File: src/rtl/ctrl_ramdrv_ringbuf_mc.sv
// Multi-channel ring-buffer address driver: per-channel segment registers, push
// address generation and a newest-to-oldest read scan with ready/valid handshake.
module ctrl_ramdrv_ringbuf_mc #(
    parameter int ADDR_WIDTH = 12,
    parameter int CH_NUM     = 4,
    parameter int CH_WIDTH   = 2
) (
    input  logic                  clk,
    input  logic                  rst,
    input  logic                  cfg_we,
    input  logic [CH_WIDTH-1:0]   cfg_ch,
    input  logic [ADDR_WIDTH-1:0] cfg_lo,
    input  logic [ADDR_WIDTH-1:0] cfg_hi,
    input  logic                  wr_req,
    input  logic [CH_WIDTH-1:0]   wr_ch,
    output logic                  wr_valid,
    output logic [ADDR_WIDTH-1:0] wr_addr,
    input  logic                  rd_start,
    input  logic [CH_WIDTH-1:0]   rd_ch,
    input  logic                  rd_ready,
    output logic                  rd_valid,
    output logic [ADDR_WIDTH-1:0] rd_addr,
    output logic                  rd_last,
    output logic                  busy,
    output logic                  err
);

    localparam int CH_SLOTS = 1 << CH_WIDTH;
    localparam logic [CH_WIDTH:0] CH_LIMIT = CH_NUM[CH_WIDTH:0];

    typedef enum logic [0:0] {ST_IDLE = 1'b0, ST_SCAN = 1'b1} state_t;

    function automatic logic [ADDR_WIDTH-1:0] step_up(input logic [ADDR_WIDTH-1:0] a,
                                                      input logic [ADDR_WIDTH-1:0] lo,
                                                      input logic [ADDR_WIDTH-1:0] hi);
        return (a == hi) ? lo : a + ADDR_WIDTH'(1);
    endfunction

    function automatic logic [ADDR_WIDTH-1:0] step_down(input logic [ADDR_WIDTH-1:0] a,
                                                        input logic [ADDR_WIDTH-1:0] lo,
                                                        input logic [ADDR_WIDTH-1:0] hi);
        return (a == lo) ? hi : a - ADDR_WIDTH'(1);
    endfunction

    logic [ADDR_WIDTH-1:0] lo_q   [CH_SLOTS];
    logic [ADDR_WIDTH-1:0] hi_q   [CH_SLOTS];
    logic [ADDR_WIDTH-1:0] head_q [CH_SLOTS];
    logic [ADDR_WIDTH-1:0] lo_d   [CH_SLOTS];
    logic [ADDR_WIDTH-1:0] hi_d   [CH_SLOTS];
    logic [ADDR_WIDTH-1:0] head_d [CH_SLOTS];

    state_t                state_q, state_d;
    logic [CH_WIDTH-1:0]   scan_ch_q, scan_ch_d;
    logic [ADDR_WIDTH-1:0] scan_lo_q, scan_lo_d, scan_hi_q, scan_hi_d, scan_tail_q, scan_tail_d;
    logic [ADDR_WIDTH-1:0] rd_addr_q, rd_addr_d, wr_addr_q, wr_addr_d;
    logic                  rd_valid_q, rd_valid_d, rd_last_q, rd_last_d;
    logic                  wr_valid_q, wr_valid_d, err_q, err_d;

    logic                  start_ok_s, cfg_ok_s, push_ok_s, lock_valid_s;
    logic [CH_WIDTH-1:0]   lock_ch_s;
    logic [ADDR_WIDTH-1:0] new_head_s, start_tail_s, down_s;

    // Next-state logic: command acceptance, segment registers and the scan FSM.
    always_comb begin
        lo_d        = lo_q;
        hi_d        = hi_q;
        head_d      = head_q;
        state_d     = state_q;
        scan_ch_d   = scan_ch_q;
        scan_lo_d   = scan_lo_q;
        scan_hi_d   = scan_hi_q;
        scan_tail_d = scan_tail_q;
        rd_addr_d   = rd_addr_q;
        rd_valid_d  = rd_valid_q;
        rd_last_d   = rd_last_q;
        wr_addr_d   = wr_addr_q;

        start_ok_s   = rd_start && (state_q == ST_IDLE) && ({1'b0, rd_ch} < CH_LIMIT);
        // A channel whose scan starts this cycle is already locked, so the snapshot stays coherent.
        lock_valid_s = (state_q == ST_SCAN) || start_ok_s;
        lock_ch_s    = (state_q == ST_SCAN) ? scan_ch_q : rd_ch;
        cfg_ok_s     = cfg_we && ({1'b0, cfg_ch} < CH_LIMIT) && (cfg_lo <= cfg_hi) &&
                       !(lock_valid_s && (cfg_ch == lock_ch_s));
        push_ok_s    = wr_req && ({1'b0, wr_ch} < CH_LIMIT) &&
                       !(lock_valid_s && (wr_ch == lock_ch_s)) &&
                       !(cfg_we && (cfg_ch == wr_ch));
        err_d        = (cfg_we && !cfg_ok_s) || (wr_req && !push_ok_s) || (rd_start && !start_ok_s);

        new_head_s   = step_up(head_q[wr_ch], lo_q[wr_ch], hi_q[wr_ch]);
        start_tail_s = step_up(head_q[rd_ch], lo_q[rd_ch], hi_q[rd_ch]);
        down_s       = step_down(rd_addr_q, scan_lo_q, scan_hi_q);

        if (cfg_ok_s) begin
            lo_d[cfg_ch]   = cfg_lo;
            hi_d[cfg_ch]   = cfg_hi;
            head_d[cfg_ch] = cfg_lo;
        end else begin
            lo_d = lo_q;
        end

        wr_valid_d = push_ok_s;
        if (push_ok_s) begin
            head_d[wr_ch] = new_head_s;
            wr_addr_d     = new_head_s;
        end else begin
            wr_addr_d = wr_addr_q;
        end

        case (state_q)
            ST_IDLE: begin
                if (start_ok_s) begin
                    state_d     = ST_SCAN;
                    scan_ch_d   = rd_ch;
                    scan_lo_d   = lo_q[rd_ch];
                    scan_hi_d   = hi_q[rd_ch];
                    scan_tail_d = start_tail_s;
                    rd_addr_d   = head_q[rd_ch];
                    rd_valid_d  = 1'b1;
                    rd_last_d   = (head_q[rd_ch] == start_tail_s);
                end else begin
                    state_d = ST_IDLE;
                end
            end
            ST_SCAN: begin
                if (rd_valid_q && rd_ready) begin
                    if (rd_last_q) begin
                        state_d    = ST_IDLE;
                        rd_valid_d = 1'b0;
                        rd_last_d  = 1'b0;
                    end else begin
                        rd_addr_d = down_s;
                        rd_last_d = (down_s == scan_tail_q);
                    end
                end else begin
                    state_d = ST_SCAN;
                end
            end
            default: begin
                state_d    = ST_IDLE;
                rd_valid_d = 1'b0;
                rd_last_d  = 1'b0;
            end
        endcase
    end

    // State registers; reset dominates every other input.
    always_ff @(posedge clk) begin
        if (rst) begin
            for (int i = 0; i < CH_SLOTS; i++) begin
                lo_q[i]   <= '0;
                hi_q[i]   <= '0;
                head_q[i] <= '0;
            end
            state_q     <= ST_IDLE;
            scan_ch_q   <= '0;
            scan_lo_q   <= '0;
            scan_hi_q   <= '0;
            scan_tail_q <= '0;
            rd_addr_q   <= '0;
            rd_valid_q  <= 1'b0;
            rd_last_q   <= 1'b0;
            wr_addr_q   <= '0;
            wr_valid_q  <= 1'b0;
            err_q       <= 1'b0;
        end else begin
            lo_q        <= lo_d;
            hi_q        <= hi_d;
            head_q      <= head_d;
            state_q     <= state_d;
            scan_ch_q   <= scan_ch_d;
            scan_lo_q   <= scan_lo_d;
            scan_hi_q   <= scan_hi_d;
            scan_tail_q <= scan_tail_d;
            rd_addr_q   <= rd_addr_d;
            rd_valid_q  <= rd_valid_d;
            rd_last_q   <= rd_last_d;
            wr_addr_q   <= wr_addr_d;
            wr_valid_q  <= wr_valid_d;
            err_q       <= err_d;
        end
    end

    assign wr_valid = wr_valid_q;
    assign wr_addr  = wr_addr_q;
    assign rd_valid = rd_valid_q;
    assign rd_addr  = rd_addr_q;
    assign rd_last  = rd_last_q;
    assign busy     = (state_q == ST_SCAN);
    assign err      = err_q;

endmodule

File: config.mk
export PLATFORM = asap7
export DESIGN_NAME = ctrl_ramdrv_ringbuf_mc
export DESIGN_NICKNAME = d
export VERILOG_FILES = /design/src/rtl/ctrl_ramdrv_ringbuf_mc.sv
export SDC_FILE = /design/constraint.sdc
export NUM_CORES = 1
export LEC_CHECK = 0
export BUFFER_PORTS_ARGS = -buffer_cell BUFx2_ASAP7_75t_R
export CAP_MARGIN = 10
export CORE_MARGIN = 1
export CORE_UTILIZATION = 35
export CORNER = BC
export CTS_CLUSTER_SIZE = 12
export DETAILED_ROUTE_END_ITERATION = 8
export HOLD_SLACK_MARGIN = 2.0
export PLACE_DENSITY_LB_ADDON = 0.3
export SETUP_SLACK_MARGIN = 2.0
export SLEW_MARGIN = 20
export SYNTH_ARGS = -nofsm -noshare
export SYNTH_HDL_FRONTEND = slang
export SYNTH_SLANG_ARGS = --single-unit
File: constraint.sdc
# times in ps, capacitances in fF
create_clock -name clk -period 340 [get_ports clk]
set_input_delay 51 -clock clk [delete_from_list [all_inputs] [get_ports clk]]
set_output_delay 51 -clock clk [all_outputs]
set_load 0.5 [all_outputs]
* After elaboration in Yosys (flattened, before gate mapping)
Cells that the tools add are included.
** Storage, ports and cells
- Logic and storage cells :: 123
- Bits in registers :: 211
- Input bits :: 36
- Output and inout bits :: 29
** Cells by class
- Reduce and logical (&&, ||, !) cells :: 27
- Mux-type cells :: 48
- Order comparisons :: 6
- Bitwise operators :: 4
- Add/subtract/negate cells :: 3
- Eq/ne operators :: 12
** Operators by type and width (count)
- $mux W12 :: 20
- $bwmux W48 :: 4
- $bmux W12 S2 :: 6
- $mux W48 :: 2
- $eq A12 B12 Y1 :: 5
- $demux W12 S2 :: 2
- $add A12 B1 Y12 const B :: 2
- $pmux W12 S2 :: 1
- $logic_and A1 B1 Y1 :: 14
- $le A12 B12 Y1 :: 1
- $sub A12 B1 Y12 const B :: 1
- $ge A3 B3 Y1 const B :: 3
- $mux W1 :: 9
- $not A2 Y3 :: 3
- $eq A2 B2 Y1 :: 3
- $logic_not A1 Y1 :: 6
- $lt A3 B1 Y1 const B :: 2
- $pmux W1 S2 :: 3
- $reduce_and A3 Y1 :: 2
- $ne A2 B1 Y1 const B :: 2
- $ne A2 B2 Y1 const B :: 2
- $reduce_and A2 Y1 :: 2
- $logic_or A1 B1 Y1 :: 3
- $mux W2 :: 1
- $not A1 Y1 :: 1

* Longest topological paths before layout
Gate-level depths: netlist of the first run.
- Word-level depth :: 11
- Depth in mapped cells :: 13
- Gate-level depth less buffers :: 9

* Least setup slack after synthesis of the first run
OpenSTA, ideal clock, no wires.
- Path kind :: input port to flip-flop
- Start :: input rd_ch[0]
- End :: register rd_last_q, in the netlist rd_last
- Setup slack :: 21.7 ps
- Required time :: 324.8 ps
- Stages on the path :: 12
- Setup time :: 15.2 ps
- Path buffers :: 3
- Arrival :: 303.1 ps
- Cells stage by stage :: BUFx4f INVx3 BUFx3 AOI211x1 OR4x1 AO211x2 OR5x1 BUFx3 OA21x2 OAI21x1 AND5x1 AO31x2
** On the way
- Word-level cells in the longest chain between the ends :: 9
** RTL lines
- from (decl) :: line 19 : input logic [CH_WIDTH-1:0] rd_ch,
- $not A2 Y3 (not written as such) (*) :: line 90, 119
- $bmux W12 S2, on equally long branches :: line 90, 119
- $mux W12, on equally long branches (2 in a row) :: line 90, 119
- $add A12 B1 Y12 / $eq A12 B12 Y1 (equally long branches) :: line 36 : return (a == hi) ? lo : a + ADDR_WIDTH'(1);
- $mux W12 :: line 36
- $eq A12 B12 Y1 (*) :: line 119 : rd_last_d = (head_q[rd_ch] == start_tail_s);
- $mux W1 (*) :: line 111 : if (start_ok_s) begin
- $pmux W1 S2 (*) :: line 109 : case (state_q)
- to (signal assigned) :: line 176 : rd_last_q <= rd_last_d;
- to (decl) :: line 56 : logic rd_valid_q, rd_valid_d, rd_last_q, rd_last_d;
Mark *: on every way between the ends. The rest lies on a longest branch, timed or not. The select of a mux whose other input is x is not followed.
A chain may end at the register's enable or synchronous reset.

* Worst setup path after layout of the first run
- Start :: register rd_addr_q[0], in the netlist rd_addr[0]
- End :: register rd_last_q, in the netlist rd_last
** On the way
- Word-level cells in the longest chain between the ends :: 6
** RTL lines
- from (decl) :: line 55 : logic [ADDR_WIDTH-1:0] rd_addr_q, rd_addr_d, wr_addr_q, wr_addr_d;
- from (signal assigned) :: line 174 : rd_addr_q <= rd_addr_d;
- $sub A12 B1 Y12 / $eq A12 B12 Y1 (equally long branches) :: line 42 : return (a == lo) ? hi : a - ADDR_WIDTH'(1);
- $mux W12 (*) :: line 42
- $eq A12 B12 Y1 (*) :: line 132 : rd_last_d = (down_s == scan_tail_q);
- $mux W1 (*) :: line 126 : if (rd_last_q) begin
- $mux W1 (*) :: line 125 : if (rd_valid_q && rd_ready) begin
- $pmux W1 S2 (*) :: line 109
Marked as above.

==> results of run 1 <==
## cell type report
class | instances | area, um^2 | share of cell area, %
Multi-Input combinational cell | 1201 | 131 | 55.5
Sequential cell | 211 | 61.5 | 26.1
Tap cell | 180 | 5.25 | 2.23
Timing Repair Buffer | 266 | 24.8 | 10.5
Clock buffer | 22 | 6.74 | 2.86
Clock inverter | 1 | 0.146 | 0.0619
Inverter | 148 | 6.55 | 2.78
## flip-flops by register name, summed over array words and instances (netlist names)
register	cells
wr_valid	1
wr_addr	12
err	1
rd_last	1
scan_lo_q	12
lo_q	48
scan_ch_q	2
scan_hi_q	12
head_q	48
rd_addr	12
scan_tail_q	12
hi_q	48
rd_valid	1
busy	1
## metal layers
layer  up-vias  wire length [um]  GRT usage, %
M6           0                 0             0
M2        9360              2420          23.8
M1        6277                 -             -
M7           -                 0             0
M3         936              2960          20.9
M4          71               495          1.88
M5           0                90          1.01
## power by group
part	internal [mW]	switching, mW
Combinational	0.457	0.414
Sequential	1.03	0.0575
Clock	0.566	0.382
## worst min path at each step
stage | to | cells after the start | slack [ps] | startpoint
floorplan | scan_tail_q[6] | 1 | 40 | scan_tail_q[6]
global placement | scan_tail_q[4] | 1 | 42 | scan_tail_q[4]
detailed placement | scan_tail_q[6] | 1 | 42 | scan_tail_q[6]
CTS | hi_q[34] | 2 | 4 | cfg_hi[10]
global route | hi_q[9] | 2 | 6 | cfg_hi[9]
finish | hi_q[3] | 2 | 8 | cfg_hi[3]
## critical path: cells and delay by family (launching register included)
kind	cells	cell delay, ps
AO/OA/AOI/OAI	3	49
AND/OR/NAND/NOR	4	135
flip-flops	1	55
XOR/XNOR	2	48
## placed cells by master, fill, tap and decap left out, types with 3 or more instances in the layout
master	instances
OA21x2	70
AOI21x1	21
OA222x2	3
XOR2x2	23
BUFx8	3
NOR3x1	4
AO31x2	3
AO32x1	18
BUFx2	65
AND5x1	8
OAI22x1	13
BUFx16f	18
AOI22x1	6
BUFx6f	42
OAI21x1	13
NAND3x1	5
OR2x2	29
OR4x1	18
AO21x1	119
OA211x2	267
AO22x1	9
OR3x1	34
BUFx3	159
NOR2x1	80
AND4x1	21
NAND2x1	235
AO211x2	14
AND3x1	20
XNOR2x2	57
AND2x2	65
AOI211x1	30
OA22x2	4
INVx1	145
DFFHQNx1	211
## metrics by stage
stage	power [mW]	setup TNS, ps	setup WS, ps	utilization, %	hold WS [ps]
finish	2.91	0	38.2	39.7	8.28
global route	2.97	0	30.6	39.7	5.68
CTS	2.91	0	37.5	39.7	4.01
detailed placement	1.97	-16.8	-2.80	38.5	42.0
global placement	1.97	-2.36	-2.36	38.5	41.8
floorplan	1.78	0	21.7	-	40.4
## kinds of logic after synthesis
family          count (synthesis)  share of synthesized area [%]
compound gates                595                           33.4
xor+xnor                       80                           6.12
buf+inv                       288                           8.36
flops                         211                           29.4
simple gates                  526                           22.8
==> metrics.txt, run 1 <==
area of the die 701 um^2; number of standard-cell rows in the floorplan 90; CP endpoint kind register; cell area after technology mapping 210 um^2; number of antenna cells inserted 0; Maximum Capacitance Violations 0; cts repair resizes 0; first-pass iteration count of the detailed router 4; Tightest Pin Transition 109 ps; post-route cell area 236 um^2; setup repair after global routing missed its margin no; part of the cycle the worst path needs 88.8%; area after detailed placement 229 um^2; critical path, cell by cell AND5x1, AND5x1, XNOR2x2, AO21x1, XOR2x2, OR3x1, OR4x1, AOI21x1, AO31x2; maximum level of the CTS H-tree 1; Vias per Instance 8.20; setup bufs post-CTS 0; starting density of the core 35.3%; final antenna-violating net count 0; average routed wire per standard cell 2.94 um; clock tree from TritonCTS built; number of pins with negative max-slew slack in the final report 0; Clock transition at path regs 9 ps; largest clock skew in the final design 9.07 ps; leading post-synthesis cells by cell area DFFHQNx1 (29%), OA211x2 (15%), NAND2x1 (9.9%), AO21x1 (5.0%), XNOR2x2 (4.4%); Gate Count Post-Synth 1700; number of hold violations in the final report 0; category of the most critical setup path reg2reg; pin count of the biggest net entering global routing 64; first-pass GRT wire length 8.63 mm; Max Clk Rate 3.31 GHz; weighted congestion reported at the end of routability-driven placement 0.587; average cell area after synthesis 0.123 um^2; half-perimeter wire length after placement 4.55 mm; fraction of registers with async set or reset after synthesis 0%; placeable core region 593 um^2; crit start category register; height of the chip 26.5 um; remaining global-route overflow 0; Setup crit end rd_last; cell types with the highest counts after synthesis OA211x2 (267), NAND2x1 (236), DFFHQNx1 (211), INVx1 (146), BUFx2 (120); reg-to-reg critical path startpoint rd_addr[0]; number of top-level design ports 65; total power divided by cell area 12300 nW/um^2; total clock buffers created by CTS 21; critical path peak fanout 7; ratio of cells with drive above 1 in the final layout 45.1%; placed instance count 2003; WP data arrival 359 ps; insertion delay to the later sink of the worst-skew pair 71 ps; most common cell in the synthesized netlist OA211x2; area growth from synthesis to layout 12.5%; run status completed; clock root buffer BUFx8; delay of the slowest cell on the worst path 55 ps; vias in the first global route 14500; slowest stage cell on the critical path DFFHQNx1; fraction of synthesized cell area taken by the top area cell type 29.4%; worst min-delay path category in2reg; Num Clock Sinks 211; cell depth of the worst flop-to-flop path 9; GR Util All Layers 9.88%; setup slack of the worst register-to-register path 38 ps; sequential fraction of the synthesis area 29.4%; number of nets in the layout 1885; Final setup viols 0; end of the worst register-to-register path rd_last; number of I/O port buffers 64; post-layout min period 302 ps; flip-flop and latch count after synthesis 211; worst setup path start rd_addr[0]; Yosys warning count 1; via total after detailed routing 16600; data required time of the worst path 397 ps; count of cell types in the netlist 43; max-slew headroom at the worst pin 65.8%; peak ir drop on the vdd network 0.00549 V; Filler Cells Inserted 2851; number of nets in the synthesized netlist 1736; initial detailed-routing violation count 346; biggest area consumer among synthesized cells DFFHQNx1; number of buffers inserted for hold repair after clock tree synthesis 3; maximum buffer depth of the clock tree 3; top_reg_cell synth DFFHQNx1; Die X 26.5 um; sum of routed wire length over all layers 5.97 mm; leakage power summed over all cells 165 nW; final standard cell count with taps included and fillers excluded 2029; residual DRC count 0; cell seen most often among critical-path stages AND5x1
Power figures use the tool's default switching activity.
==> run 2: changes to the inputs <==
--- a/config.mk
+++ b/config.mk
@@ -5,6 +5,7 @@
 export SDC_FILE = /design/constraint.sdc
 export NUM_CORES = 1
 export LEC_CHECK = 0
+export ABC_AREA = 1
 export BUFFER_PORTS_ARGS = -buffer_cell BUFx2_ASAP7_75t_R
 export CAP_MARGIN = 10
 export CORE_MARGIN = 1
==> run 2 against run 1 <==
Die area grew 3.7%. Highest routed layer unchanged. Setup slack lost 3.4 ps. Combinational power grew 20%. Synthesized cell count grew 9.1%. Largest power group unchanged. Cell count grew 8.1%. Critical path type is now in2reg. First-iteration DRC count shrank 14%. Critical path depth grew 7. Via count shrank 0.94%. Critical endpoint unchanged. Global-route usage is essentially flat.
==> metrics.txt, run 2 <==
starting density of the core 35.2% (-0.082 points); average routed wire per standard cell 2.78 um (-5.6%); first-pass GRT wire length 8.87 mm (+2.8%); clock root buffer BUFx8; total clock buffers created by CTS 21 (unchanged); setup ws final 34.7 ps (-3.44 ps); number of standard-cell rows in the floorplan 92 (+2.2%); flip-flop and latch count after synthesis 211 (unchanged); number of top-level design ports 65 (unchanged); WP data arrival 359 ps (about the same); Place WS -11.4 ps (-8.61 ps); cell types with the highest counts after synthesis INVx1 (262), NOR2x1 (238), DFFHQNx1 (211), OA21x2 (164), AO21x1 (138); max-slew headroom at the worst pin 49.2% (-17 points); reg-to-reg critical path startpoint busy; Yosys warning count 1 (unchanged); pin count of the biggest net entering global routing 55 (-14%); number of I/O port buffers 64 (unchanged); area of the die 726 um^2 (+3.7%); cts repair resizes 0 (unchanged); leakage power summed over all cells 161 nW (-2.3%); final standard cell count with taps included and fillers excluded 2194 (+8.1%); maximum level of the CTS H-tree 1 (unchanged); Hold Crit Depth 3 (+1); number of nets in the synthesized netlist 1891 (+8.9%); most common library cell in the layout ignoring fill and taps INVx1; crit start category primary input; area growth from synthesis to layout 12.0%; number of pins with negative max-slew slack in the final report 0 (unchanged); sum of routed wire length over all layers 6.09 mm (+2.0%); part of the cycle the worst path needs 89.8% (+1.0 points); placeable core region 618 um^2 (+4.3%); clock tree from TritonCTS built; Vias per Instance 7.51 (-8.4%); post-layout utilization of the core 39.5% (-0.26 points); Maximum Capacitance Violations 0 (unchanged); biggest area consumer among synthesized cells DFFHQNx1; top_reg_cell synth DFFHQNx1; residual DRC count 0 (unchanged); CP endpoint kind register; number of antenna cells inserted 0 (unchanged); Filler Cells Inserted 3090 (+8.4%); worst min-delay path category in2reg; most common cell in the synthesized netlist INVx1; first-pass iteration count of the detailed router 4 (unchanged); number of nets in the layout 2047 (+8.6%); post-layout min period 305 ps (+3.44 ps); leading post-synthesis cells by cell area DFFHQNx1 (28%), NOR2x1 (9.6%), OA21x2 (7.7%), AOI21x1 (6.9%), OAI21x1 (5.6%); GR Util All Layers 9.89% (about the same); number of hold violations in the final report 0 (unchanged); remaining global-route overflow 0 (unchanged); Tightest Pin Transition 163 ps (+53.2 ps); data required time of the worst path 394 ps (-3 ps); leading registers by flop count head_q (48), hi_q (48), lo_q (48); Hold Path End busy; ratio of cells with drive above 1 in the final layout 32.3% (-13 points); cell area after technology mapping 218 um^2 (+4.0%); initial detailed-routing violation count 296 (-14%); weighted congestion reported at the end of routability-driven placement 0.589 (+0.26%); peak ir drop on the vdd network 0.00544 V (-0.89%); final antenna-violating net count 0 (unchanged); placed instance count 2172 (+8.4%); Final setup viols 0 (unchanged); Die X 27.0 um (+1.8%); via total after detailed routing 16500 (-0.94%); Post-Route Setup TNS 0 ps (unchanged); height of the chip 27.0 um (+1.8%); worst setup path start rd_ch[0]; fraction of synthesized cell area taken by the top area cell type 28.2% (-1.1 points); number of buffers inserted for hold repair after clock tree synthesis 0 (-3); sequential fraction of the synthesis area 28.2% (-1.1 points); setup bufs post-CTS 0 (unchanged); Max Clk Rate 3.28 GHz (-1.1%); setup slack of the worst register-to-register path 46 ps (+7 ps); launch point of the worst hold path rd_ready; Clock transition at path regs 10 ps (about the same); Gate Count Post-Synth 1855 (+9.1%); count of cell types in the netlist 41 (-4.7%); fraction of registers with async set or reset after synthesis 0% (unchanged); average cell area after synthesis 0.117 um^2 (-4.7%); vias in the first global route 14800 (+2.4%); Num Clock Sinks 211 (unchanged); total power divided by cell area 12600 nW/um^2 (+2.3%); category of the most critical setup path in2reg; largest clock skew in the final design 6.53 ps (-2.54 ps); insertion delay to the later sink of the worst-skew pair 68 ps (-3 ps); critical path peak fanout 36 (+29); cell depth of the worst flop-to-flop path 12 (+3); run status completed; commonest non-fill, non-tap cells in the layout INVx1 (261), NOR2x1 (238), DFFHQNx1 (211); setup repair after global routing missed its margin no; end of the worst register-to-register path head_q[43]; half-perimeter wire length after placement 4.73 mm (+4.1%); maximum buffer depth of the clock tree 3 (unchanged)
==> run 2: cell count changes after synthesis, sizes merged, moves of 21 or more <==
| cell | delta |
|---|---|
| AND4 | -21 |
| XNOR2 | -37 |
| OA21 | +94 |
| OAI21 | +92 |
| AOI21 | +108 |
| XOR2 | +42 |
| OA211 | -255 |
| BUF | -28 |
| NAND2 | -108 |
| AOI211 | -27 |
| NOR2 | +171 |
| INV | +120 |
| OR3 | -27 |
| AO22 | +25 |
==> run 2: logic make-up (layout without fill, tap and decap cells) <==
group / Yosys count / count (layout) / share of synthesized area (%)
AND/OR/NAND/NOR: 541 / 541 / 23.4
XOR/XNOR: 85 / 85 / 6.30
AO/OA/AOI/OAI: 636 / 636 / 32.2
adder cells (fa/ha/maj): 2 / 2 / 0.120
flip-flops: 211 / 211 / 28.2
buffers and inverters: 380 / 535 / 9.69
==> run 2: where the power goes <==
| group | total, mW | internal (mW) | leakage [nW] | switching, mW |
|---|---|---|---|---|
| Sequential | 1.09 | 1.04 | 34.5 | 0.0504 |
| Combinational | 1.05 | 0.473 | 119 | 0.577 |
| Clock | 0.939 | 0.560 | 6.78 | 0.378 |
| Total | 3.08 | 2.07 | 161 | 1.01 |
==> run 2: worst max-delay path by stage <==
stage | slack (ps) | end | cells past startpoint
2_1_floorplan | 19 | wr_addr[0] | 15
3_3_place_gp | -8 | rd_last | 16
3_5_place_dp | -11 | rd_last | 16
4_1_cts | 46 | head_q[25] | 13
5_1_grt | 31 | rd_last | 16
6_report | 35 | rd_last | 16
==> run 2: layer usage <==
layer	wire, um	vias up	global-route usage (%)
M7	0	-	0
M6	0	0	0
M5	124	0	1.35
M4	526	91	2.12
M3	3030	842	21.0
M2	2410	9234	23.2
M1	-	6320	-
==> run 2: critical path, stage by stage <==
cell and delay [ps]:
BUFx2 18, BUFx24 23, OAI21x1 25, NOR2x1 12, NOR2x1 18, XOR2x2 32
NOR3x1 12, NAND2x1 19, NOR2x2 14, BUFx6f 18, NAND2x1 12, NAND2x1 12
XOR2x1 20, NOR3x1 14, NAND3x1 10, AOI21x1 9
==> run 2: per-stage QoR <==
step                hold slack, ps  power, mW  instance area [um^2]
floorplan                     35.6       1.95                   218
global placement              36.7       2.16                   237
detailed placement            36.7       2.16                   237
CTS                           4.91       3.08                   244
global route                  7.00       3.16                   244
finish                        11.0       3.08                   244
==> run 2: layout make-up <==
| type | count | area, um^2 | area share (%) |
|---|---|---|---|
| sequential | 211 | 61.5 | 25.2 |
| timing repair buffer | 245 | 23.2 | 9.52 |
| tap | 184 | 5.37 | 2.20 |
| inverter | 268 | 11.9 | 4.89 |
| clock buffer | 22 | 6.74 | 2.76 |
| multi-input combinational | 1264 | 135 | 55.4 |
